## src/rtl/bus_arbiter_if.sv

```systemverilog
// Bus arbiter interface: two requester ports plus the shared downstream bus.
// master = arbiter view, slave = requesters/bus environment view.
interface bus_arbiter_if #(
  parameter int unsigned ADDR_W = 32,
  parameter int unsigned DATA_W = 32
);
  logic              m0_req;
  logic              m1_req;
  logic              m0_mode;
  logic              m1_mode;
  logic [ADDR_W-1:0] m0_addr;
  logic [ADDR_W-1:0] m1_addr;
  logic [DATA_W-1:0] m0_wdata;
  logic [DATA_W-1:0] m1_wdata;
  logic              m0_gnt;
  logic              m1_gnt;
  logic              m0_done;
  logic              m1_done;
  logic [DATA_W-1:0] m_rdata;
  logic              bus_start_transaction;
  logic              bus_mode;
  logic [ADDR_W-1:0] bus_addr;
  logic [DATA_W-1:0] bus_wdata;
  logic [DATA_W-1:0] bus_rdata;
  logic              bus_rdata_valid;
  logic              bus_write_done;
  logic              owner;
  logic              busy;
  logic              timeout_err;

  modport master (
    input  m0_req, m1_req, m0_mode, m1_mode, m0_addr, m1_addr, m0_wdata, m1_wdata,
    input  bus_rdata, bus_rdata_valid, bus_write_done,
    output m0_gnt, m1_gnt, m0_done, m1_done, m_rdata,
    output bus_start_transaction, bus_mode, bus_addr, bus_wdata,
    output owner, busy, timeout_err
  );

  modport slave (
    output m0_req, m1_req, m0_mode, m1_mode, m0_addr, m1_addr, m0_wdata, m1_wdata,
    output bus_rdata, bus_rdata_valid, bus_write_done,
    input  m0_gnt, m1_gnt, m0_done, m1_done, m_rdata,
    input  bus_start_transaction, bus_mode, bus_addr, bus_wdata,
    input  owner, busy, timeout_err
  );
endinterface

```

## src/rtl/bus_arbiter.sv

```systemverilog
// Two-requester round-robin bus arbiter with IDLE/ISSUE/WAIT transaction FSM.
// Optional WAIT-state timeout enabled by defining BUS_ARB_TIMEOUT_EN.
module bus_arbiter #(
  parameter int unsigned ADDR_W  = 32,
  parameter int unsigned DATA_W  = 32,
  parameter int unsigned TIMEOUT = 255
) (
  input  logic          clk,
  input  logic          rst,
  bus_arbiter_if.master bif
);

  typedef enum logic [1:0] {
    IDLE  = 2'd0,
    ISSUE = 2'd1,
    WAIT  = 2'd2
  } state_e;

  state_e            state_q, state_d;
  logic              owner_q, owner_d;
  logic              prio_q, prio_d;   // 1: m1 wins a tie
  logic              mode_q, mode_d;
  logic [ADDR_W-1:0] addr_q, addr_d;
  logic [DATA_W-1:0] wdata_q, wdata_d;

  logic              winner_c;
  logic              complete_c;
  logic              timeout_c;
  logic              done_c;

`ifdef BUS_ARB_TIMEOUT_EN
  // Counter holds 0..TIMEOUT-1 WAIT cycles
  localparam int unsigned CNT_W = (TIMEOUT < 2) ? 1 : $clog2(TIMEOUT);
  logic [CNT_W-1:0]  cnt_q, cnt_d;
  logic              terr_q, terr_d;
`endif

  // State and latched transaction registers
  always_ff @(posedge clk) begin
    if (rst) begin
      state_q <= IDLE;
      owner_q <= 1'b0;
      prio_q  <= 1'b0;
      mode_q  <= 1'b0;
      addr_q  <= '0;
      wdata_q <= '0;
`ifdef BUS_ARB_TIMEOUT_EN
      cnt_q   <= '0;
      terr_q  <= 1'b0;
`endif
    end else begin
      state_q <= state_d;
      owner_q <= owner_d;
      prio_q  <= prio_d;
      mode_q  <= mode_d;
      addr_q  <= addr_d;
      wdata_q <= wdata_d;
`ifdef BUS_ARB_TIMEOUT_EN
      cnt_q   <= cnt_d;
      terr_q  <= terr_d;
`endif
    end
  end

  // Arbitration, next-state and completion decode
  always_comb begin
    state_d    = state_q;
    owner_d    = owner_q;
    prio_d     = prio_q;
    mode_d     = mode_q;
    addr_d     = addr_q;
    wdata_d    = wdata_q;
    complete_c = 1'b0;
    timeout_c  = 1'b0;
`ifdef BUS_ARB_TIMEOUT_EN
    cnt_d      = cnt_q;
    terr_d     = terr_q;
`endif
    winner_c   = (bif.m0_req && bif.m1_req) ? prio_q : bif.m1_req;

    case (state_q)
      IDLE: begin
        if (bif.m0_req || bif.m1_req) begin
          owner_d = winner_c;
          prio_d  = ~winner_c;
          mode_d  = winner_c ? bif.m1_mode  : bif.m0_mode;
          addr_d  = winner_c ? bif.m1_addr  : bif.m0_addr;
          wdata_d = winner_c ? bif.m1_wdata : bif.m0_wdata;
          state_d = ISSUE;
        end
      end
      ISSUE: begin
        state_d = WAIT;
`ifdef BUS_ARB_TIMEOUT_EN
        cnt_d   = '0;
`endif
      end
      WAIT: begin
        // Only the completion matching the latched mode counts
        complete_c = mode_q ? bif.bus_write_done : bif.bus_rdata_valid;
        if (complete_c) begin
          state_d = IDLE;
        end
`ifdef BUS_ARB_TIMEOUT_EN
        else if (cnt_q == CNT_W'(TIMEOUT - 1)) begin
          timeout_c = 1'b1;
          terr_d    = 1'b1;
          state_d   = IDLE;
        end else begin
          cnt_d = cnt_q + CNT_W'(1);
        end
`endif
      end
      default: state_d = IDLE;
    endcase

    // A completion arriving together with reset is dropped
    done_c = (complete_c || timeout_c) && !rst;
  end

  assign bif.m0_gnt                = (state_q != IDLE) && !owner_q;
  assign bif.m1_gnt                = (state_q != IDLE) &&  owner_q;
  assign bif.m0_done               = done_c && !owner_q;
  assign bif.m1_done               = done_c &&  owner_q;
  assign bif.m_rdata               = (complete_c && !rst) ? bif.bus_rdata : '0;
  assign bif.bus_start_transaction = (state_q == ISSUE);
  assign bif.bus_mode              = mode_q;
  assign bif.bus_addr              = addr_q;
  assign bif.bus_wdata             = wdata_q;
  assign bif.owner                 = owner_q;
  assign bif.busy                  = (state_q != IDLE);
`ifdef BUS_ARB_TIMEOUT_EN
  assign bif.timeout_err           = terr_q;
`else
  // Timeout logic compiled out; flag permanently clear
  assign bif.timeout_err           = 1'b0 & (TIMEOUT != 0);
`endif

endmodule
```

## src/flat_wrapper.sv

```systemverilog
// flat-port wrapper written by rule: the top's interface ports become plain ports
module bus_arbiter_flat 
#(
  parameter int unsigned ADDR_W  = 32,
  parameter int unsigned DATA_W  = 32,
  parameter int unsigned TIMEOUT = 255
)
  (clk, rst, bif_m0_req, bif_m1_req, bif_m0_mode, bif_m1_mode, bif_m0_addr, bif_m1_addr, bif_m0_wdata, bif_m1_wdata, bif_bus_rdata, bif_bus_rdata_valid, bif_bus_write_done, bif_m0_gnt, bif_m1_gnt, bif_m0_done, bif_m1_done, bif_m_rdata, bif_bus_start_transaction, bif_bus_mode, bif_bus_addr, bif_bus_wdata, bif_owner, bif_busy, bif_timeout_err);
  bus_arbiter_if #(.ADDR_W(ADDR_W), .DATA_W(DATA_W)) bif_i ();
  input  logic clk;
  input  logic rst;
  input wire logic [$bits(bif_i.m0_req)-1:0] bif_m0_req;
  input wire logic [$bits(bif_i.m1_req)-1:0] bif_m1_req;
  input wire logic [$bits(bif_i.m0_mode)-1:0] bif_m0_mode;
  input wire logic [$bits(bif_i.m1_mode)-1:0] bif_m1_mode;
  input wire logic [$bits(bif_i.m0_addr)-1:0] bif_m0_addr;
  input wire logic [$bits(bif_i.m1_addr)-1:0] bif_m1_addr;
  input wire logic [$bits(bif_i.m0_wdata)-1:0] bif_m0_wdata;
  input wire logic [$bits(bif_i.m1_wdata)-1:0] bif_m1_wdata;
  input wire logic [$bits(bif_i.bus_rdata)-1:0] bif_bus_rdata;
  input wire logic [$bits(bif_i.bus_rdata_valid)-1:0] bif_bus_rdata_valid;
  input wire logic [$bits(bif_i.bus_write_done)-1:0] bif_bus_write_done;
  output wire logic [$bits(bif_i.m0_gnt)-1:0] bif_m0_gnt;
  output wire logic [$bits(bif_i.m1_gnt)-1:0] bif_m1_gnt;
  output wire logic [$bits(bif_i.m0_done)-1:0] bif_m0_done;
  output wire logic [$bits(bif_i.m1_done)-1:0] bif_m1_done;
  output wire logic [$bits(bif_i.m_rdata)-1:0] bif_m_rdata;
  output wire logic [$bits(bif_i.bus_start_transaction)-1:0] bif_bus_start_transaction;
  output wire logic [$bits(bif_i.bus_mode)-1:0] bif_bus_mode;
  output wire logic [$bits(bif_i.bus_addr)-1:0] bif_bus_addr;
  output wire logic [$bits(bif_i.bus_wdata)-1:0] bif_bus_wdata;
  output wire logic [$bits(bif_i.owner)-1:0] bif_owner;
  output wire logic [$bits(bif_i.busy)-1:0] bif_busy;
  output wire logic [$bits(bif_i.timeout_err)-1:0] bif_timeout_err;
  assign bif_i.m0_req = bif_m0_req;
  assign bif_i.m1_req = bif_m1_req;
  assign bif_i.m0_mode = bif_m0_mode;
  assign bif_i.m1_mode = bif_m1_mode;
  assign bif_i.m0_addr = bif_m0_addr;
  assign bif_i.m1_addr = bif_m1_addr;
  assign bif_i.m0_wdata = bif_m0_wdata;
  assign bif_i.m1_wdata = bif_m1_wdata;
  assign bif_i.bus_rdata = bif_bus_rdata;
  assign bif_i.bus_rdata_valid = bif_bus_rdata_valid;
  assign bif_i.bus_write_done = bif_bus_write_done;
  assign bif_m0_gnt = bif_i.m0_gnt;
  assign bif_m1_gnt = bif_i.m1_gnt;
  assign bif_m0_done = bif_i.m0_done;
  assign bif_m1_done = bif_i.m1_done;
  assign bif_m_rdata = bif_i.m_rdata;
  assign bif_bus_start_transaction = bif_i.bus_start_transaction;
  assign bif_bus_mode = bif_i.bus_mode;
  assign bif_bus_addr = bif_i.bus_addr;
  assign bif_bus_wdata = bif_i.bus_wdata;
  assign bif_owner = bif_i.owner;
  assign bif_busy = bif_i.busy;
  assign bif_timeout_err = bif_i.timeout_err;
  bus_arbiter #(.ADDR_W(ADDR_W), .DATA_W(DATA_W), .TIMEOUT(TIMEOUT)) u_core (.clk(clk), .rst(rst), .bif(bif_i));
endmodule
```

## config.mk

```make
export PLATFORM = asap7
export DESIGN_NAME = bus_arbiter_flat
export DESIGN_NICKNAME = d
export VERILOG_FILES = /design/src/rtl/bus_arbiter_if.sv /design/src/rtl/bus_arbiter.sv /design/src/flat_wrapper.sv
export SDC_FILE = /design/constraint.sdc
export NUM_CORES = 1
export LEC_CHECK = 0
export BUFFER_PORTS_ARGS = -buffer_cell BUFx2_ASAP7_75t_R
export CAP_MARGIN = 10
export CELL_PAD_IN_SITES_DETAIL_PLACEMENT = 1
export CELL_PAD_IN_SITES_GLOBAL_PLACEMENT = 2
export CORE_MARGIN = 1.2
export CORE_UTILIZATION = 27
export CORNER = BC
export DETAILED_ROUTE_END_ITERATION = 16
export PLACE_DENSITY = 0.95
export SLEW_MARGIN = 15
export SYNTH_ARGS = -nofsm -noshare
export SYNTH_HDL_FRONTEND = slang
export SYNTH_SLANG_ARGS = --single-unit
```

## constraint.sdc

```tcl
# times in ps, capacitances in fF
create_clock -name clk -period 310 [get_ports clk]
set_input_delay 31 -clock clk [delete_from_list [all_inputs] [get_ports clk]]
set_output_delay 31 -clock clk [all_outputs]
set_load 5 [all_outputs]
```

## asap7_excerpts/config.mk

```make
# Excerpt of asap7/config.mk
# A value set with ?= is a default, which the design's own settings replace.
export DONT_USE_CELLS          = *x1p*_ASAP7* *xp*_ASAP7*
export DONT_USE_CELLS          += SDF* ICG*
export MIN_ROUTING_LAYER       ?= M2
export MIN_CLK_ROUTING_LAYER   ?= M4
export MAX_ROUTING_LAYER       ?= M7
```

## asap7_excerpts/tech.lef

```lef
# Excerpt of asap7/lef/asap7_tech_1x_201209.lef
LAYER M1
  TYPE ROUTING ;
  DIRECTION VERTICAL ;
  PITCH 0.036 ;
  WIDTH 0.018 ;
END M1
LAYER M2
  TYPE ROUTING ;
  DIRECTION HORIZONTAL ;
  WIDTH 0.018 ;
  PITCH 0.045 0.036 ;
END M2
LAYER M3
  TYPE ROUTING ;
  DIRECTION VERTICAL ;
  PITCH 0.036 ;
  WIDTH 0.018 ;
END M3
LAYER M4
  TYPE ROUTING ;
  DIRECTION HORIZONTAL ;
  PITCH 0.048 ;
  WIDTH 0.024 ;
END M4
LAYER M5
  TYPE ROUTING ;
  DIRECTION VERTICAL ;
  PITCH 0.048 ;
  WIDTH 0.024 ;
END M5
LAYER M6
  TYPE ROUTING ;
  DIRECTION HORIZONTAL ;
  PITCH 0.064 ;
  WIDTH 0.032 ;
END M6
LAYER M7
  TYPE ROUTING ;
  DIRECTION VERTICAL ;
  PITCH 0.064 ;
  WIDTH 0.032 ;
  TYPE ROUTING ;
  DIRECTION VERTICAL ;
END M7
# Excerpt of asap7/lef/asap7sc7p5t_28_R_1x_220121a.lef
SITE asap7sc7p5t
  CLASS CORE ;
  SIZE 0.054 BY 0.270 ;
END asap7sc7p5t
```

## asap7_excerpts/setRC.tcl

```tcl
# Excerpt of asap7/setRC.tcl
# kohm/um and fF/um, for estimates until the routed wires are extracted.
set_layer_rc -layer M2 -resistance 4.62311E-02 -capacitance 1.84542E-01
set_layer_rc -layer M3 -resistance 3.63251E-02 -capacitance 1.53955E-01
set_layer_rc -layer M4 -resistance 2.03083E-02 -capacitance 1.89434E-01
set_layer_rc -layer M5 -resistance 1.93005E-02 -capacitance 1.71593E-01
set_layer_rc -layer M6 -resistance 1.18619E-02 -capacitance 1.76146E-01
set_layer_rc -layer M7 -resistance 1.25311E-02 -capacitance 1.47030E-01
set_wire_rc -signal -resistance 3.23151E-02 -capacitance 1.73323E-01
set_wire_rc -clock -resistance 5.13971E-02 -capacitance 1.44549E-01
```

## asap7_excerpts/cells.lib

```liberty
/* Parts of the Liberty data used for synthesis and timing (excerpt, values as in the source). It
   holds, for a selection of cell families, the type with the most total area after synthesis of run
   1. It also covers part of the worst setup path after layout of run 1. Some of that path's arcs
   have their delay table, with only the index points near the path's slews and loads. Of an arc's
   conditions, only those that set its delay on the path are kept. Units and nominal conditions, the
   same in each file, are given once. Other cells, attributes and tables are omitted. */
/* asap7/lib/NLDM/asap7sc7p5t_AO_RVT_FF_nldm_211120.lib.gz */
library (asap7sc7p5t_AO_RVT_FF_nldm_211120) {
  delay_model : table_lookup;
  capacitive_load_unit (1,ff);
  leakage_power_unit : "1pW";
  time_unit : "1ps";
  voltage_unit : "1V";
  nom_temperature : 0;
  nom_voltage : 0.77;
  operating_conditions (PVT_0P77V_0C) {
    process : 1;
    temperature : 0;
    voltage : 0.77;
  }
  lu_table_template (delay_template_7x7_x1) {
    variable_1 : input_net_transition;
    variable_2 : total_output_net_capacitance;
  }
  cell (AO21x1_ASAP7_75t_R) {
    area : 0.08748;
    pin (Y) {
      direction : output;
      function : "(A1 * A2) + (B)";
      timing () {
        related_pin : "B";
        timing_sense : positive_unate;
        timing_type : combinational;
        when : "(!A1 * A2)";
        cell_rise (delay_template_7x7_x1) {
          index_1 ("5, 10");
          index_2 ("1.44, 2.88, 5.76");
          values ( \
            "12.4777, 16.3956, 24.0208", \
            "13.9384, 17.8686, 25.4949" \
          );
        }
      }
    }
    pin (A1) {
      direction : input;
      capacitance : 0.620008;
    }
    pin (A2) {
      direction : input;
      capacitance : 0.634173;
    }
    pin (B) {
      direction : input;
      capacitance : 0.634463;
    }
  }
  cell (AO222x2_ASAP7_75t_R) {
    area : 0.17496;
    leakage_power () {
      value : 140.366;
    }
    pin (Y) {
      direction : output;
      function : "(A1 * A2) + (B1 * B2) + (C1 * C2)";
    }
    pin (A1) {
      direction : input;
      capacitance : 0.612009;
    }
    pin (A2) {
      direction : input;
      capacitance : 0.577875;
    }
    pin (B1) {
      direction : input;
      capacitance : 0.608173;
    }
    pin (B2) {
      direction : input;
      capacitance : 0.561761;
    }
    pin (C1) {
      direction : input;
      capacitance : 0.652363;
    }
    pin (C2) {
      direction : input;
      capacitance : 0.609353;
    }
  }
}
/* asap7/lib/NLDM/asap7sc7p5t_INVBUF_RVT_FF_nldm_220122.lib.gz */
library (asap7sc7p5t_INVBUF_RVT_FF_nldm_211120) {
  lu_table_template (delay_template_7x7_x1) {
    variable_1 : input_net_transition;
    variable_2 : total_output_net_capacitance;
  }
  cell (BUFx2_ASAP7_75t_R) {
    area : 0.0729;
    leakage_power () {
      value : 86.9786;
    }
    pin (Y) {
      direction : output;
      function : "A";
      timing () {
        related_pin : "A";
        timing_sense : positive_unate;
        timing_type : combinational;
        cell_rise (delay_template_7x7_x1) {
          index_1 ("5, 10");
          index_2 ("2.88, 5.76");
          values ( \
            "15.1458, 19.2469", \
            "16.6819, 20.7855" \
          );
        }
      }
    }
    pin (A) {
      direction : input;
      capacitance : 0.577042;
    }
  }
  cell (BUFx3_ASAP7_75t_R) {
    area : 0.08748;
    pin (Y) {
      direction : output;
      function : "A";
      timing () {
        related_pin : "A";
        timing_sense : positive_unate;
        timing_type : combinational;
        cell_rise (delay_template_7x7_x1) {
          index_1 ("40, 80");
          index_2 ("5.76, 11.52, 23.04");
          values ( \
            "24.0605, 29.4169, 39.6587", \
            "28.8689, 34.2457, 44.549" \
          );
        }
      }
    }
    pin (A) {
      direction : input;
      capacitance : 0.693513;
    }
  }
  cell (INVx1_ASAP7_75t_R) {
    area : 0.04374;
    leakage_power () {
      value : 32.6162;
    }
    pin (Y) {
      direction : output;
      function : "!A";
    }
    pin (A) {
      direction : input;
      capacitance : 0.683716;
    }
  }
}
/* asap7/lib/NLDM/asap7sc7p5t_SIMPLE_RVT_FF_nldm_211120.lib.gz */
library (asap7sc7p5t_SIMPLE_RVT_FF_nldm_250407) {
  lu_table_template (delay_template_7x7) {
    variable_1 : input_net_transition;
    variable_2 : total_output_net_capacitance;
  }
  cell (AND2x2_ASAP7_75t_R) {
    area : 0.08748;
    pin (Y) {
      direction : output;
      function : "(A * B)";
      timing () {
        related_pin : "A";
        timing_sense : positive_unate;
        timing_type : combinational;
        cell_rise (delay_template_7x7) {
          index_1 ("10, 20");
          index_2 ("1.44, 2.88");
          values ( \
            "15.6383, 18.1461", \
            "17.3846, 19.9057" \
          );
        }
      }
      timing () {
        related_pin : "B";
        timing_sense : positive_unate;
        timing_type : combinational;
        cell_rise (delay_template_7x7) {
          index_1 ("10, 20, 40");
          index_2 ("1.44, 2.88, 5.76");
          values ( \
            "16.0074, 18.5079, 22.8394", \
            "18.674, 21.1732, 25.5252", \
            "22.2, 24.7497, 29.1523" \
          );
        }
      }
    }
    pin (A) {
      direction : input;
      capacitance : 0.565527;
    }
    pin (B) {
      direction : input;
      capacitance : 0.577011;
    }
  }
  cell (AND2x4_ASAP7_75t_R) {
    area : 0.1458;
    cell_leakage_power : 182.783;
    leakage_power () {
      value : 182.783;
    }
    pin (Y) {
      direction : output;
      function : "(A * B)";
    }
    pin (A) {
      direction : input;
      capacitance : 1.12829;
    }
    pin (B) {
      direction : input;
      capacitance : 1.0873;
    }
  }
  cell (AND4x1_ASAP7_75t_R) {
    area : 0.10206;
    pin (Y) {
      direction : output;
      function : "(A * B * C * D)";
      timing () {
        related_pin : "D";
        timing_sense : positive_unate;
        timing_type : combinational;
        cell_rise (delay_template_7x7) {
          index_1 ("10, 20");
          index_2 ("2.88, 5.76, 11.52");
          values ( \
            "29.858, 38.2563, 53.791", \
            "30.894, 39.2961, 54.8279" \
          );
        }
      }
    }
    pin (A) {
      direction : input;
      capacitance : 0.65759;
    }
    pin (B) {
      direction : input;
      capacitance : 0.613859;
    }
    pin (C) {
      direction : input;
      capacitance : 0.612111;
    }
    pin (D) {
      direction : input;
      capacitance : 0.630056;
    }
  }
}
/* asap7/lib/NLDM/asap7sc7p5t_SEQ_RVT_FF_nldm_220123.lib */
library (asap7sc7p5t_SEQ_RVT_FF_nldm_220123) {
  lu_table_template (delay_template_7x7) {
    variable_1 : input_net_transition;
    variable_2 : total_output_net_capacitance;
  }
  cell (DFFHQNx1_ASAP7_75t_R) {
    area : 0.2916;
    leakage_power () {
      value : 150.698;
    }
    pin (QN) {
      direction : output;
      function : "IQN";
      timing () {
        related_pin : "CLK";
        timing_sense : non_unate;
        timing_type : rising_edge;
        cell_rise (delay_template_7x7) {
          index_1 ("10, 20");
          index_2 ("1.44, 2.88");
          values ( \
            "38.6193, 44.0722", \
            "41.225, 46.6707" \
          );
        }
      }
    }
    pin (CLK) {
      direction : input;
      capacitance : 0.52201;
    }
    pin (D) {
      direction : input;
      capacitance : 0.62135;
    }
    ff (IQN,IQNN) {
      clocked_on : "CLK";
      next_state : "!D";
    }
  }
}
```

== Use of the excerpt's cells after synthesis of run 1 ==
Instances and area
  DFFHQNx1: count 69, total area 20.120 sq um
  AO222x2: count 65, total area 11.372 sq um
  AND2x4: count 41, total area 5.978 sq um
  AND2x2: count 64, total area 5.599 sq um
  INVx1: count 71, total area 3.106 sq um
  BUFx2: count 22, total area 1.604 sq um
  BUFx3: count 4, total area 0.350 sq um
  AO21x1: count 2, total area 0.175 sq um
  AND4x1: count 1, total area 0.102 sq um
  other types (12): count 17, total area 2.581 sq um
  total: count 356, total area 50.986 sq um

== Slew, load and delay along the final worst setup path of run 1 ==
Extracted parasitics: loads include the wires, and delays are computed at the effective capacitance, not at the whole load.
Launch
  path kind: reg-to-output
  launch clock arrival: 46.4 ps
Arcs
  DFFHQNx1: pins CLK->QN, edges rise->rise, input wire delay 0.0 ps, slew at the input 17.8 ps, fanout 2, output load 1.53 fF, arc delay 40.9 ps
  AND2x2: pins A->Y, edges rise->rise, input wire delay 0.2 ps, slew at the input 17.9 ps, fanout 1, output load 0.71 fF, arc delay 15.7 ps
  AO21x1: pins B->Y, edges rise->rise, input wire delay 0.0 ps, slew at the input 6.4 ps, fanout 2, output load 1.97 fF, arc delay 14.1 ps
  AND4x1: pins D->Y, edges rise->rise, input wire delay 0.4 ps, slew at the input 15.3 ps, fanout 13, output load 9.59 fF, arc delay 47.9 ps
  BUFx3: pins A->Y, edges rise->rise, input wire delay 2.1 ps, slew at the input 65.6 ps, fanout 22, output load 15.05 fF, arc delay 34.0 ps
  AND2x2: pins B->Y, edges rise->rise, input wire delay 4.0 ps, slew at the input 38.1 ps, fanout 1, output load 0.67 fF, arc delay 20.5 ps
  BUFx2: pins A->Y, edges rise->rise, input wire delay 0.1 ps, slew at the input 6.9 ps, fanout 1, output load 5.41 fF, arc delay 18.9 ps
At the end point
  arrival: 246.2 ps
  data required time: 279.0 ps
  setup slack: 32.8 ps

==> impl.org, run 1 <==
** Outcome
- The run finished with clean final reports.

** Clock network
- Clock latency on the worst-skew pair, taken at its later pin, is 46 ps.
- CTS sink cnt :: 69
- The H-tree was split into 3 levels.
- CTS tree :: built
- TritonCTS buffer count :: 9
- Clock transition at the register clock pins on the worst setup and hold paths after CTS :: 18 ps
- Post-CTS repair timing setup buffer count :: 0
- Clock tree synthesis selected as its root buffer the cell BUFx4_ASAP7_75t_R.
- Maximum buffer depth of the clock tree :: 2

** Layout
- Total non-filler cell area in the finished layout :: 72.86 um^2
- In the final layout, the share of cells above drive strength 1 is 0.7585.
- ANT cells :: 0
- Compared with the post-synthesis result, the final layout area differs by 42.89%.
- After the last flow step, the layout net total stands at 780.

** Setup path
- At the worst endpoint, the required time is 279 ps.
- Cells along the critical path :: AND2x2 -> AO21x1 -> AND4x1 -> BUFx3 -> AND2x2 -> BUFx2
- The cell family contributing the most delay on the critical path is simple AND/OR/NAND/NOR gates.
- Setup slack on the worst flop-to-flop path :: 70 ps
- On the worst path, the slowest cell contributes a delay of 48 ps.
- The cell that appears most often on the critical path is AND2x2_ASAP7_75t_R.
- The number of buffers and inverters on the critical path is 2.
- The worst setup path is launched from a register.
- Start-to-end type of the worst setup path :: register to output port
- Along the worst path, the maximum fanout reaches 22.
- For the worst setup path, the data arrival time is 246 ps.
- Nature of the critical path endpoint :: output port
- Among all stages on the critical path, the largest delay is contributed by AND4x1_ASAP7_75t_R.

** Logic synthesis
- Library cell with the highest instance count after synthesis :: INVx1_ASAP7_75t_R
- Synth top cells by count :: INVx1_ASAP7_75t_R (71), DFFHQNx1_ASAP7_75t_R (69), AO222x2_ASAP7_75t_R (65), AND2x2_ASAP7_75t_R (64), AND2x4_ASAP7_75t_R (41)
- Compound-cell area share of the yosys netlist :: 0.2408
- Synthesis handed over a netlist of 356 instances.
- Counting flops and latches in the post-synthesis netlist gives 69.
- Of the total synthesized cell area, the portion taken by full adders, half adders and majority gates is 0.
- Yosys top cell by area :: DFFHQNx1_ASAP7_75t_R
- Most common flop cell mapped by yosys :: DFFHQNx1_ASAP7_75t_R
- By area, the combinational part of the netlist is dominated by compound AO/OA/AOI/OAI gates.
- For this run, the number of Yosys warnings is 1.
- Of the total synthesized cell area, the portion taken by AND, OR, NAND and NOR gates is 0.2342.
- In this run the cell area of the synthesized design comes to 50.99 um^2.
- Of the total synthesized cell area, the portion taken by XOR and XNOR cells is 0.
- For this run, asynchronously set or reset flops after synthesis account for 0.
- Synthesis produced a netlist with a net count of 524.
- A synthesized cell averages 0.1432 um^2.
- Number of distinct standard cells referenced by the synthesized netlist :: 21
- Synth area leaders :: DFFHQNx1_ASAP7_75t_R (39%), AO222x2_ASAP7_75t_R (22%), AND2x4_ASAP7_75t_R (12%)
- The share of synthesized area in the top cell type comes to 0.3946.
- Proportion of synthesized chip area in sequential cells :: 0.3946

** Worst hold path
- In this run the worst hold path is classified as input pin to register.

** Flow run
- Number of maximum-capacitance violations :: 0

** Timing
- Setup repair after global routing left no endpoint under its margin.
- Setup ws final :: 32.80 ps
- Between clock sinks in the finished design, the worst skew comes to 2.308 ps.
- Max-Slew Margin vs Limit :: 0.2869
- TNS Setup :: 0 ps
- Count of final hold-check violations :: 0
- Final period utilization :: 0.8942
- The number of slew-limit violations in the final report came to 0.
- For the pin with the worst max-slew slack, the measured transition is 228.2 ps.
- Final worst path period need :: 277.2 ps
- Final setup violation count :: 0
- For this run, the top clock speed supported by timing is 3607 MHz.

** Pwr
- Peak ir drop on the vdd network :: 3.589 mV
- Final total power :: 1.020 mW
- Power spread over the standard cell area amounts to 14000 nW/um^2.
- P_leak :: 46.88 nW

** Routing
- DRT Wirelength :: 1652 um
- The detail route stage leaves a number of antenna-violating nets equal to 0.
- In the routed layout, each cell is associated on average with a via count of 6.325.
- Iteration count of the initial detailed-routing pass :: 4
- Post-DR wirelength/cell :: 2.304 um
- Detailed-route via count :: 4535
- DRC :: 0
- The detailed router finished its first iteration with 99 violations.

** Floorplanning
- The die is 16.14 um tall.
- X dimension of the die :: 16.14 um
- Die Footprint :: 260.5 um^2
- Number of rows created at floorplan :: 50
- 273 I/O pins were placed.
- After floorplanning, the core was sized to cover 184.4 um^2.
- Effective utilization at floorplan :: 0.2764

** GRT
- In the global route stage, overall resource usage came out at 0.07538.
- The first global-routing pass estimated 2506 um of wire.
- The number of global-route vias before repair was 4609.
- Largest net degree at the start of global routing :: 69
- Global routing finished with a remaining overflow of 0.

** Placed design
- Routability-driven placement finished with a final weighted congestion of 0.5664.
- The wire-length estimate of the detail-placed layout is 1353 um.
- During placement, the flow inserted port buffers numbering 271.
- Prior to clock tree synthesis, the placed netlist has a worst setup slack of 80.16 ps.
- Summing all placed instances gives a cell area of 70.87 um^2.
worst reg2reg max path: cells and delay by family (launching register included):
kind | cells | stage delay (ps)
compound gates | 2 | 119
buf+inv | 1 | 37
simple gates | 2 | 35
flops | 1 | 49
cells by family (layout without fill, tap and decap cells):
group | Yosys count | after routing
and+or+nand+nor | 109 | 109
DFF | 69 | 69
AOI/OAI and AO/OA | 73 | 73
other | 1 | 1
buffers and inverters | 104 | 365
routing by layer:
| metal | up-vias | routed length (um) | global-route usage |
|---|---|---|---|
| M7 | - | 0 | 0 |
| M6 | 0 | 0 | 0 |
| M5 | 0 | 99 | 0.03156 |
| M4 | 107 | 233 | 0.04559 |
| M3 | 372 | 678 | 0.1339 |
| M2 | 2306 | 640 | 0.1612 |
| M1 | 1750 | - | - |
registers in the layout (all words and copies together), names as in the netlist:
name and cells:
u_core.state_q 2, u_core.bif.owner 1, u_core.bif.bus_mode 1, u_core.bif.bus_addr 32, u_core.bif.bus_wdata 32, u_core.prio_q 1
per-stage QoR:
stage | hold WS, ps | std cells | utilization
5_1_grt | 1.923 | 717 | 0.3950
3_5_place_dp | 41.46 | 700 | 0.3843
2_1_floorplan | 25.73 | 356 | -
4_1_cts | 2.105 | 717 | 0.3950
6_report | 3.671 | 717 | 0.3950
3_3_place_gp | 40.28 | 700 | 0.3843
layout make-up:
class / count / area (um^2)
repair buffers: 277 / 20.44
inverters: 72 / 3.208
clock inverters: 4 / 0.3208
tie cells: 1 / 0.04374
fillers: 1182 / 111.6
flip-flops and latches: 69 / 20.12
multi-input cells: 182 / 24.22
well taps: 100 / 2.916
clock buffers: 12 / 1.589
path summary, 6_finish.rpt:
kind / start / to / cells past startpoint
min reg2reg: u_core.state_q[1] / u_core.state_q[1] / 2
max: u_core.bif.bus_mode / bif_m_rdata[0] / 6
max reg2reg: u_core.state_q[1] / u_core.bif.bus_wdata[25] / 5
min: rst / u_core.state_q[1] / 3
power breakdown:
group / total [mW] / leakage [nW] / internal, mW / switching (mW)
clock network: 0.263 / 1.54 / 0.135 / 0.128
logic: 0.363 / 34.1 / 0.184 / 0.179
registers: 0.394 / 11.2 / 0.383 / 0.0110
total: 1.02 / 46.9 / 0.702 / 0.318
timing repair:
item / 4_1_cts / 5_1_grt
hold endpoints to repair: 1 / 0
resized for setup: 0 / 0
hold buffers: 1 / 0
placed cells by master (no fill, tap or decap), types with 2 or more instances in the layout:
| cell | count |
|---|---|
| BUFx4_ASAP7_75t_R | 9 |
| AO21x1_ASAP7_75t_R | 2 |
| OA21x2_ASAP7_75t_R | 2 |
| AO222x2_ASAP7_75t_R | 65 |
| AND2x2_ASAP7_75t_R | 64 |
| INVx1_ASAP7_75t_R | 70 |
| DFFHQNx1_ASAP7_75t_R | 69 |
| BUFx4f_ASAP7_75t_R | 2 |
| BUFx2_ASAP7_75t_R | 272 |
| BUFx6f_ASAP7_75t_R | 3 |
| AND2x4_ASAP7_75t_R | 41 |
| INVx3_ASAP7_75t_R | 3 |
| BUFx3_ASAP7_75t_R | 2 |
Note: power is estimated with default switching activity, not from simulation.
==> run 2, diff against run 1 <==
BUFFER_PORTS_ARGS = unset   (was -buffer_cell BUFx2_ASAP7_75t_R)
CORE_UTILIZATION = 39   (was 27)
DONT_BUFFER_PORTS = 1   (was unset)
PLACE_DENSITY = unset   (was 0.95)
PLACE_DENSITY_LB_ADDON = 0.15   (was unset)
SKIP_LAST_GASP = 1   (was unset)
==> impl.org, run 2 (synthesized netlist as in run 1, its figures left out) <==
** Outcome
- Run status: completed (unchanged).

** Pwr
- The leakage power total was 36.27 nW (was 46.88 nW).
- The worst voltage drop across the vdd grid is 3.776 mV (was 3.589 mV).
- The power per unit of standard cell area was 16300 nW/um^2 (was 14000 nW/um^2).
- The total design power came to 0.9334 mW (was 1.020 mW).

** Setup path
- The type of origin of the critical path is a register (unchanged).
- The required time of the worst setup path is 279 ps (about the same).
- Nature of the critical path endpoint :: output port (unchanged)
- The maximum net fanout on the critical path came to 22 (unchanged).
- The arrival time at the worst endpoint is 245 ps (was 246 ps).
- Start-to-end type of the worst setup path :: register to output port (unchanged)

** Layout
- Most used cells in the layout excluding fill and tap cells: INVx1_ASAP7_75t_R (70), BUFx2_ASAP7_75t_R (70), DFFHQNx1_ASAP7_75t_R (69), AO222x2_ASAP7_75t_R (65), AND2x2_ASAP7_75t_R (64) (was BUFx2_ASAP7_75t_R (272), INVx1_ASAP7_75t_R (70), DFFHQNx1_ASAP7_75t_R (69), AO222x2_ASAP7_75t_R (65), AND2x2_ASAP7_75t_R (64)).
- Fraction of final layout cells with drive strength greater than 1 :: 0.6401 (was 0.7585)
- The number of nets at the end of the flow came to 578 (was 780).
- The area added between synthesis and finish came to 12.30% (was 42.89%).
- The total inserted antenna cells came to 0 (unchanged).
- The number of standard cells in the final layout excluding fillers was 496 (was 717).

** Placed design
- Gpl congestion :: 0.5694 (was 0.5664)
- Post-place setup slack :: 83.56 ps (was 80.16 ps)
- Detailed Place HPWL :: 1035 um (was 1353 um)
- The cell count after placement is 413 (was 700).
- The count of input and output buffers was 0 (was 271).

** Routing
- Detailed-route via count :: 3709 (was 4535)
- Post-DR wirelength/cell :: 2.851 um (was 2.304 um)
- Starting DRT DRC Count :: 180 (was 99)
- Iteration count of the initial detailed-routing pass :: 4 (unchanged)
- DRT Wirelength :: 1414 um (was 1652 um)
- Number of nets with antenna violations after detailed routing :: 0 (unchanged)
- The post-route DRC violation count is 0 (unchanged).
- The via density per instance was 7.478 (was 6.325).

** Clock network
- The number of buffers on the longest clock path came to 2 (unchanged).
- The clock net sink count is 69 (unchanged).
- Clock transition at the register clock pins on the worst setup and hold paths after CTS :: 16 ps (was 18 ps)
- The buffer type at the clock tree root is BUFx4_ASAP7_75t_R (unchanged).
- The clock network latency to the later pin of the worst-skew pair came to 46 ps (about the same).
- TritonCTS buffer count :: 9 (unchanged)
- The TritonCTS clock tree is built (unchanged).
- The number of levels the H-tree was split into was 3 (unchanged).

** Timing
- The final total negative setup slack was 0 ps (unchanged).
- The slew at the pin closest to its max-slew limit is 164.7 ps (was 228.2 ps).
- The final-layout worst hold slack is 3.004 ps (was 3.671 ps).
- Final worst path period need :: 276.4 ps (was 277.2 ps)
- Final period utilization :: 0.8915 (was 0.8942)
- The setup-violating endpoint count in the final report is 0 (unchanged).
- Count of final hold-check violations :: 0 (unchanged)
- The final worst setup slack came to 33.63 ps (was 32.80 ps).
- The worst slew slack as a fraction of its limit came to 0.4853 (was 0.2869).
- Unrepaired setup endpoints after global routing: no (unchanged).
- Final-report max-slew violation count :: 0 (unchanged)
- Achievable Freq :: 3618 MHz (was 3607 MHz)
- The worst-case clock skew is 2.376 ps (was 2.308 ps).

** Floorplanning
- The overall die area was 191.4 um^2 (was 260.5 um^2).
- The number of I/O pins came to 273 (unchanged).
- The initial standard-cell utilization of the core came to 0.4062 (was 0.2764).
- Placeable core region :: 125.5 um^2 (was 184.4 um^2)
- X dimension of the die :: 13.83 um (was 16.14 um)
- Height of the die :: 13.83 um (was 16.14 um)
- The site row count came to 41 (was 50).

** GRT
- Largest net degree at the start of global routing :: 69 (unchanged)
- Grt total ovfl :: 0 (unchanged)
- The total global routing track utilization was 0.08128 (was 0.07538).
- The first-pass GRT wire length came to 1916 um (was 2506 um).
- Via count of the first global-routing pass :: 3415 (was 4609)

** Worst hold path
- Min-delay worst type :: input pin to register (unchanged)

** Flow run
- Number of maximum-capacitance violations :: 0 (unchanged)
==> run 2: changes by cell type in the layout (fill, tap and decap cells not counted), sizes merged <==
cell,delta
BUF,-199
INV,-4
==> run 2: worst max-delay path: stages (launching register included) <==
cell	delay [ps]
DFFHQNx1_ASAP7_75t_R	38
INVx1_ASAP7_75t_R	25
AO21x1_ASAP7_75t_R	21
AND4x1_ASAP7_75t_R	49
BUFx3_ASAP7_75t_R	34
AND2x2_ASAP7_75t_R	27
==> run 2: timing repair <==
action,CTS,global route
endpoints found under the hold margin,2,44
setup buffers,0,0
hold buffers,4,64
gates resized for setup,0,0
==> run 2: final cells by class <==
class,count,area (um^2)
tie cells,1,0.04374
fillers,778,68.28
flip-flops and latches,69,20.12
clock buffers,15,1.648
repair buffers,75,5.628
well taps,82,2.391
multi-input cells,182,24.22
inverters,72,3.208
==> run 2: per-layer routing <==
metal,up-vias,GRT usage,wire length (um)
M1,1345,-,-
M2,1823,0.1630,495
M3,389,0.1242,551
M4,152,0.05253,191
M5,0,0.07160,175
M6,0,0,0
M7,-,0,0
==> run 2: stage by stage <==
| step | area (um^2) | utilization |
|---|---|---|
| 2_1_floorplan | 50.99 | - |
| 3_3_place_gp | 50.65 | 0.4035 |
| 3_5_place_dp | 50.65 | 0.4035 |
| 4_1_cts | 52.59 | 0.4189 |
| 5_1_grt | 57.26 | 0.4561 |
| 6_report | 57.26 | 0.4561 |
==> run 2: final timing paths <==
kind	startpoint	endpoint	slack (ps)	depth (start not counted)
min	bif_m0_addr[26]	u_core.bif.bus_addr[26]	3	2
max reg2reg	u_core.state_q[1]	u_core.bif.bus_wdata[5]	60	6
max	u_core.bif.bus_mode	bif_m_rdata[21]	34	5
min reg2reg	u_core.prio_q	u_core.prio_q	56	2
==> run 2: power breakdown <==
part | internal, mW | switching [mW] | total (mW)
clock | 0.122 | 0.112 | 0.234
combinational | 0.141 | 0.164 | 0.304
sequential | 0.384 | 0.0108 | 0.395
==> run 3, diff against run 2 <==
ABC_AREA = 1   (was unset)
TNS_END_PERCENT = 30   (was unset)
==> impl.org, run 3 <==
** Floorplanning
- X dimension of the die :: 16.59 um (was 13.83 um)
- I/O pin total :: 273 (unchanged)
- Die Footprint :: 275.1 um^2 (was 191.4 um^2)
- The core box area is 194.1 um^2 (was 125.5 um^2).
- The site row count came to 51 (was 41).
- The initial standard-cell utilization of the core was 0.4044 (was 0.4062).
- The vertical die dimension came to 16.59 um (was 13.83 um).

** Logic synthesis
- Share of flip-flops with an asynchronous set or reset :: 0 (unchanged)
- Post-Syn Instances :: 712 (was 356)
- Number of distinct standard cells referenced by the synthesized netlist :: 18 (was 21)
- Area share of the leading cell type in the synthesized netlist :: 0.2564 (was 0.3946)
- The post-synthesis simple-gate area fraction is 0.1297 (was 0.2342).
- Synthesized Nets :: 880 (was 524)
- The cell with the most instances after synthesis is INVx1_ASAP7_75t_R (unchanged).
- The mapped cell area came to 78.48 um^2 (was 50.99 um^2).
- The post-synthesis share of cell area spent on xor and xnor gates was 0 (unchanged).
- The cell type with the largest total area after synthesis is DFFHQNx1_ASAP7_75t_R (unchanged).
- The largest family of logic cells by synthesized area is compound AO/OA/AOI/OAI gates (unchanged).
- Proportion of synthesized chip area in sequential cells :: 0.2564 (was 0.3946)
- The number of warnings printed during yosys synthesis came to 1 (unchanged).
- The average size of a mapped cell came to 0.1102 um^2 (was 0.1432 um^2).
- The flip-flop cell with the highest count after synthesis was DFFHQNx1_ASAP7_75t_R (unchanged).
- Synth top cells by count :: INVx1_ASAP7_75t_R (200), AOI21x1_ASAP7_75t_R (132), DFFHQNx1_ASAP7_75t_R (69), NAND2x1_ASAP7_75t_R (68) (was INVx1_ASAP7_75t_R (71), DFFHQNx1_ASAP7_75t_R (69), AO222x2_ASAP7_75t_R (65), AND2x2_ASAP7_75t_R (64), AND2x4_ASAP7_75t_R (41))
- Area share of fa/ha/maj cells after synthesis :: 0 (unchanged)
- Synth area leaders :: DFFHQNx1_ASAP7_75t_R (26%), AOI21x1_ASAP7_75t_R (20%), AOI211x1_ASAP7_75t_R (14%) (was DFFHQNx1_ASAP7_75t_R (39%), AO222x2_ASAP7_75t_R (22%), AND2x4_ASAP7_75t_R (12%))
- The synthesized flop and latch total is 69 (unchanged).
- Compound-cell area share of the yosys netlist :: 0.4406 (was 0.2408)

** Layout
- Layout-stage area growth over the synthesis result :: 13.56% (was 12.30%)
- Fraction of final layout cells with drive strength greater than 1 :: 0.2488 (was 0.6401)
- Most used cells in the layout excluding fill and tap cells: INVx1_ASAP7_75t_R (199), AOI21x1_ASAP7_75t_R (132), BUFx2_ASAP7_75t_R (131), DFFHQNx1_ASAP7_75t_R (68), NAND2x1_ASAP7_75t_R (67) (was INVx1_ASAP7_75t_R (70), BUFx2_ASAP7_75t_R (70), DFFHQNx1_ASAP7_75t_R (69), AO222x2_ASAP7_75t_R (65), AND2x2_ASAP7_75t_R (64)).
- Total non-filler cell area in the finished layout :: 89.13 um^2 (was 57.26 um^2)
- Final layout net count :: 968 (was 578)
- Most common library cell in the layout ignoring fill and taps :: INVx1_ASAP7_75t_R
- ANT cells :: 0 (unchanged)
- The number of standard cells in the final layout excluding fillers came to 906 (was 496).

** Timing
- Worst Hold Margin :: 2.880 ps (was 3.004 ps)
- Unrepaired setup endpoints after global routing: no (unchanged).
- The share of the cycle needed by the critical path after routing was 0.8592 (was 0.8915).
- Final setup violation count :: 0 (unchanged)
- The worst slew slack as a fraction of its limit was 0.2200 (was 0.4853).
- TNS Setup :: 0 ps (unchanged)
- Count of final hold-check violations :: 0 (unchanged)
- The worst-case clock skew came to 2.290 ps (was 2.376 ps).
- The maximum achievable frequency is 3754 MHz (was 3618 MHz).
- The final critical path time including I/O delays and setup is 266.4 ps (was 276.4 ps).
- Final-report max-slew violation count :: 0 (unchanged)
- The slew at the pin closest to its max-slew limit came to 249.6 ps (was 164.7 ps).

** Clock network
- CTS sink cnt :: 69 (unchanged)
- The number of buffers inserted during clock tree synthesis came to 9 (unchanged).
- CTS tree :: built (unchanged)
- The clock input transition at the sequential cells of the worst setup and hold paths is 16 ps (about the same).
- Clock tree root buffer cell :: BUFx4_ASAP7_75t_R (unchanged)
- The number of setup buffers added after CTS is 0 (unchanged).
- The number of levels the H-tree was split into is 3 (unchanged).
- The clock network latency to the later pin of the worst-skew pair was 46 ps (about the same).
- The number of buffers on the longest clock path is 2 (unchanged).

** Routing
- M4 Wirelength :: 280 um (was 191 um)
- The total number of vias came to 6106 (was 3709).
- The routed wirelength normalized by instance count came to 2.422 um (was 2.851 um).
- The post-route DRC violation count was 0 (unchanged).
- Number of nets with antenna violations after detailed routing :: 0 (unchanged)
- Iteration count of the initial detailed-routing pass :: 2 (was 4)
- The M3 routed wirelength was 965 um (was 551 um).
- The violation count after the first detailed-routing iteration came to 50 (was 180).
- Vias per Instance :: 6.740 (was 7.478)
- M2 WL :: 795 um (was 495 um)
- DRT Wirelength :: 2194 um (was 1414 um)

** Setup path
- The origin of the worst setup path is u_core.bif.bus_mode (unchanged).
- The setup slack on the worst flop-to-flop path was 81 ps (was 60 ps).
- Worst stage delay on the critical path :: 57 ps (was 49 ps)
- Worst path slowest cell :: NOR2x1_ASAP7_75t_R (was AND4x1_ASAP7_75t_R)
- The end of the worst register-to-register path was u_core.bif.bus_addr[1] (was u_core.bif.bus_wdata[5]).
- Data arrival, critical path :: 235 ps (was 245 ps)
- Highest fanout seen on the critical path :: 34 (was 22)
- The required time of the worst setup path is 279 ps (about the same).
- The type of the worst setup path was register to output port (unchanged).
- The type of origin of the critical path was a register (unchanged).
- The critical register-to-register path startpoint was u_core.state_q[0] (was u_core.state_q[1]).
- Nature of the critical path endpoint :: output port (unchanged)
- R2r worst-path depth :: 6 (unchanged)
- Cells along the critical path: INVx1 -> AOI21x1 -> NOR2x1 -> AND2x2 (was INVx1 -> AO21x1 -> AND4x1 -> BUFx3 -> AND2x2).

** GRT
- Largest net degree at the start of global routing :: 69 (unchanged)
- The total global routing track utilization was 0.09606 (was 0.08128).
- Via count of the first global-routing pass :: 6285 (was 3415)
- The total overflow reported by the global router came to 0 (unchanged).
- Wire length of the first global-routing pass :: 3402 um (was 1916 um)

** Flow run
- The count of maximum capacitance violations came to 0 (unchanged).

** Placed design
- Number of placed instances, taps included :: 760 (was 413)
- Port buffer count :: 0 (unchanged)
- The placed instance area is 77.90 um^2 (was 50.65 um^2).
- Detailed Place HPWL :: 1520 um (was 1035 um)
- Gpl congestion :: 0.5276 (was 0.5694)

** Worst hold path
- The beginning of the worst hold path is bif_m1_wdata[6] (was bif_m0_addr[26]).
- The sink of the worst hold path is u_core.bif.bus_wdata[6] (was u_core.bif.bus_addr[26]).
- Min-delay worst type :: input pin to register (unchanged)
- The hold path depth is 4 (was 2).

** Pwr
- The internal power consumption came to 0.6396 mW (was 0.6467 mW).
- The leakage power total came to 44.10 nW (was 36.27 nW).
- The proportion of power drawn by combinational gates is 0.405 (was 0.326).
- The switching fraction of total power is 0.3920 (was 0.3071).
- Fraction of power consumed by sequential logic :: 0.376 (was 0.423)
- The power per unit of standard cell area is 11800 nW/um^2 (was 16300 nW/um^2).
- The fraction of power consumed by the clock network is 0.220 (was 0.251).
- Switching Power :: 0.4125 mW (was 0.2867 mW)
- The worst voltage drop across the vdd grid came to 2.647 mV (was 3.776 mV).

** Outcome
- Run status: completed (unchanged).
run 3: changes by cell type after synthesis, moves of 32 or more:
cell | previous run | this run
AND2x4_ASAP7_75t_R | 41 | 0
AO222x2_ASAP7_75t_R | 65 | 0
AOI211x1_ASAP7_75t_R | 1 | 65
AOI21x1_ASAP7_75t_R | 1 | 132
BUFx2_ASAP7_75t_R | 22 | 54
INVx1_ASAP7_75t_R | 71 | 200
NAND2x1_ASAP7_75t_R | 1 | 68
OAI21x1_ASAP7_75t_R | 1 | 65
run 3: through the flow:
step                      power, mW  setup slack, ps    util
after floorplan              0.7568            132.9       -
after global placement       0.7585            98.68  0.4014
after detailed placement     0.7614            94.18  0.4014
after CTS                     1.054            40.76  0.4589
after global routing          1.089            27.97  0.4592
final                         1.052            43.64  0.4592
run 3: worst max-delay path by stage:
| stage | end | slack (ps) | depth (start not counted) |
|---|---|---|---|
| after floorplan | bif_m_rdata[10] | 133 | 7 |
| final | bif_m_rdata[29] | 44 | 4 |
| after global placement | bif_m_rdata[29] | 99 | 4 |
| after CTS | bif_m_rdata[29] | 41 | 4 |
| after detailed placement | bif_m_rdata[29] | 94 | 4 |
| after global routing | bif_m_rdata[29] | 28 | 4 |
run 3: area by class of cell:
cell class	count	area (um^2)
fill	1383	104.9
multi-input combinational	379	44.82
sequential	69	20.14
timing repair buffer	139	10.76
inverter	201	8.821
tap	102	2.974
clock buffer	15	1.575
tie	1	0.04374
run 3: routing by layer:
metal / part of all wire / vias up / GRT usage
M7: 0 / - / 0
M6: 0 / 0 / 0
M5: 0.069 / 2 / 0.04553
M4: 0.13 / 131 / 0.05002
M3: 0.44 / 413 / 0.1828
M2: 0.36 / 3180 / 0.1927
M1: - / 2380 / -
run 3: cell families after synthesis:
group	after synthesis
AOI/OAI and AO/OA	264
and+or+nand+nor	115
buffers and inverters	263
DFF	69
other	1
run 3: worst max-delay path: cells and delay by family, from the launching register on:
family	cells	cell delay, ps
simple gates	2	101
flops	1	40
buf+inv	1	25
compound gates	1	17
run 3: repair_timing:
| action | 4_1_cts | 5_1_grt |
|---|---|---|
| hold endpoints to repair | 69 | 1 |
| hold buffers | 130 | 1 |
| endpoints found under the setup margin | 0 | 0 |
run 3: power groups by stage:
| stage | Combinational [mW] | Sequential (mW) | Clock [mW] |
|---|---|---|---|
| final | 0.426 | 0.395 | 0.231 |
| after global routing | 0.447 | 0.396 | 0.246 |
| after CTS | 0.423 | 0.395 | 0.235 |
| after detailed placement | 0.355 | 0.407 | 0 |
| after global placement | 0.352 | 0.407 | 0 |
| after floorplan | 0.351 | 0.406 | 0 |
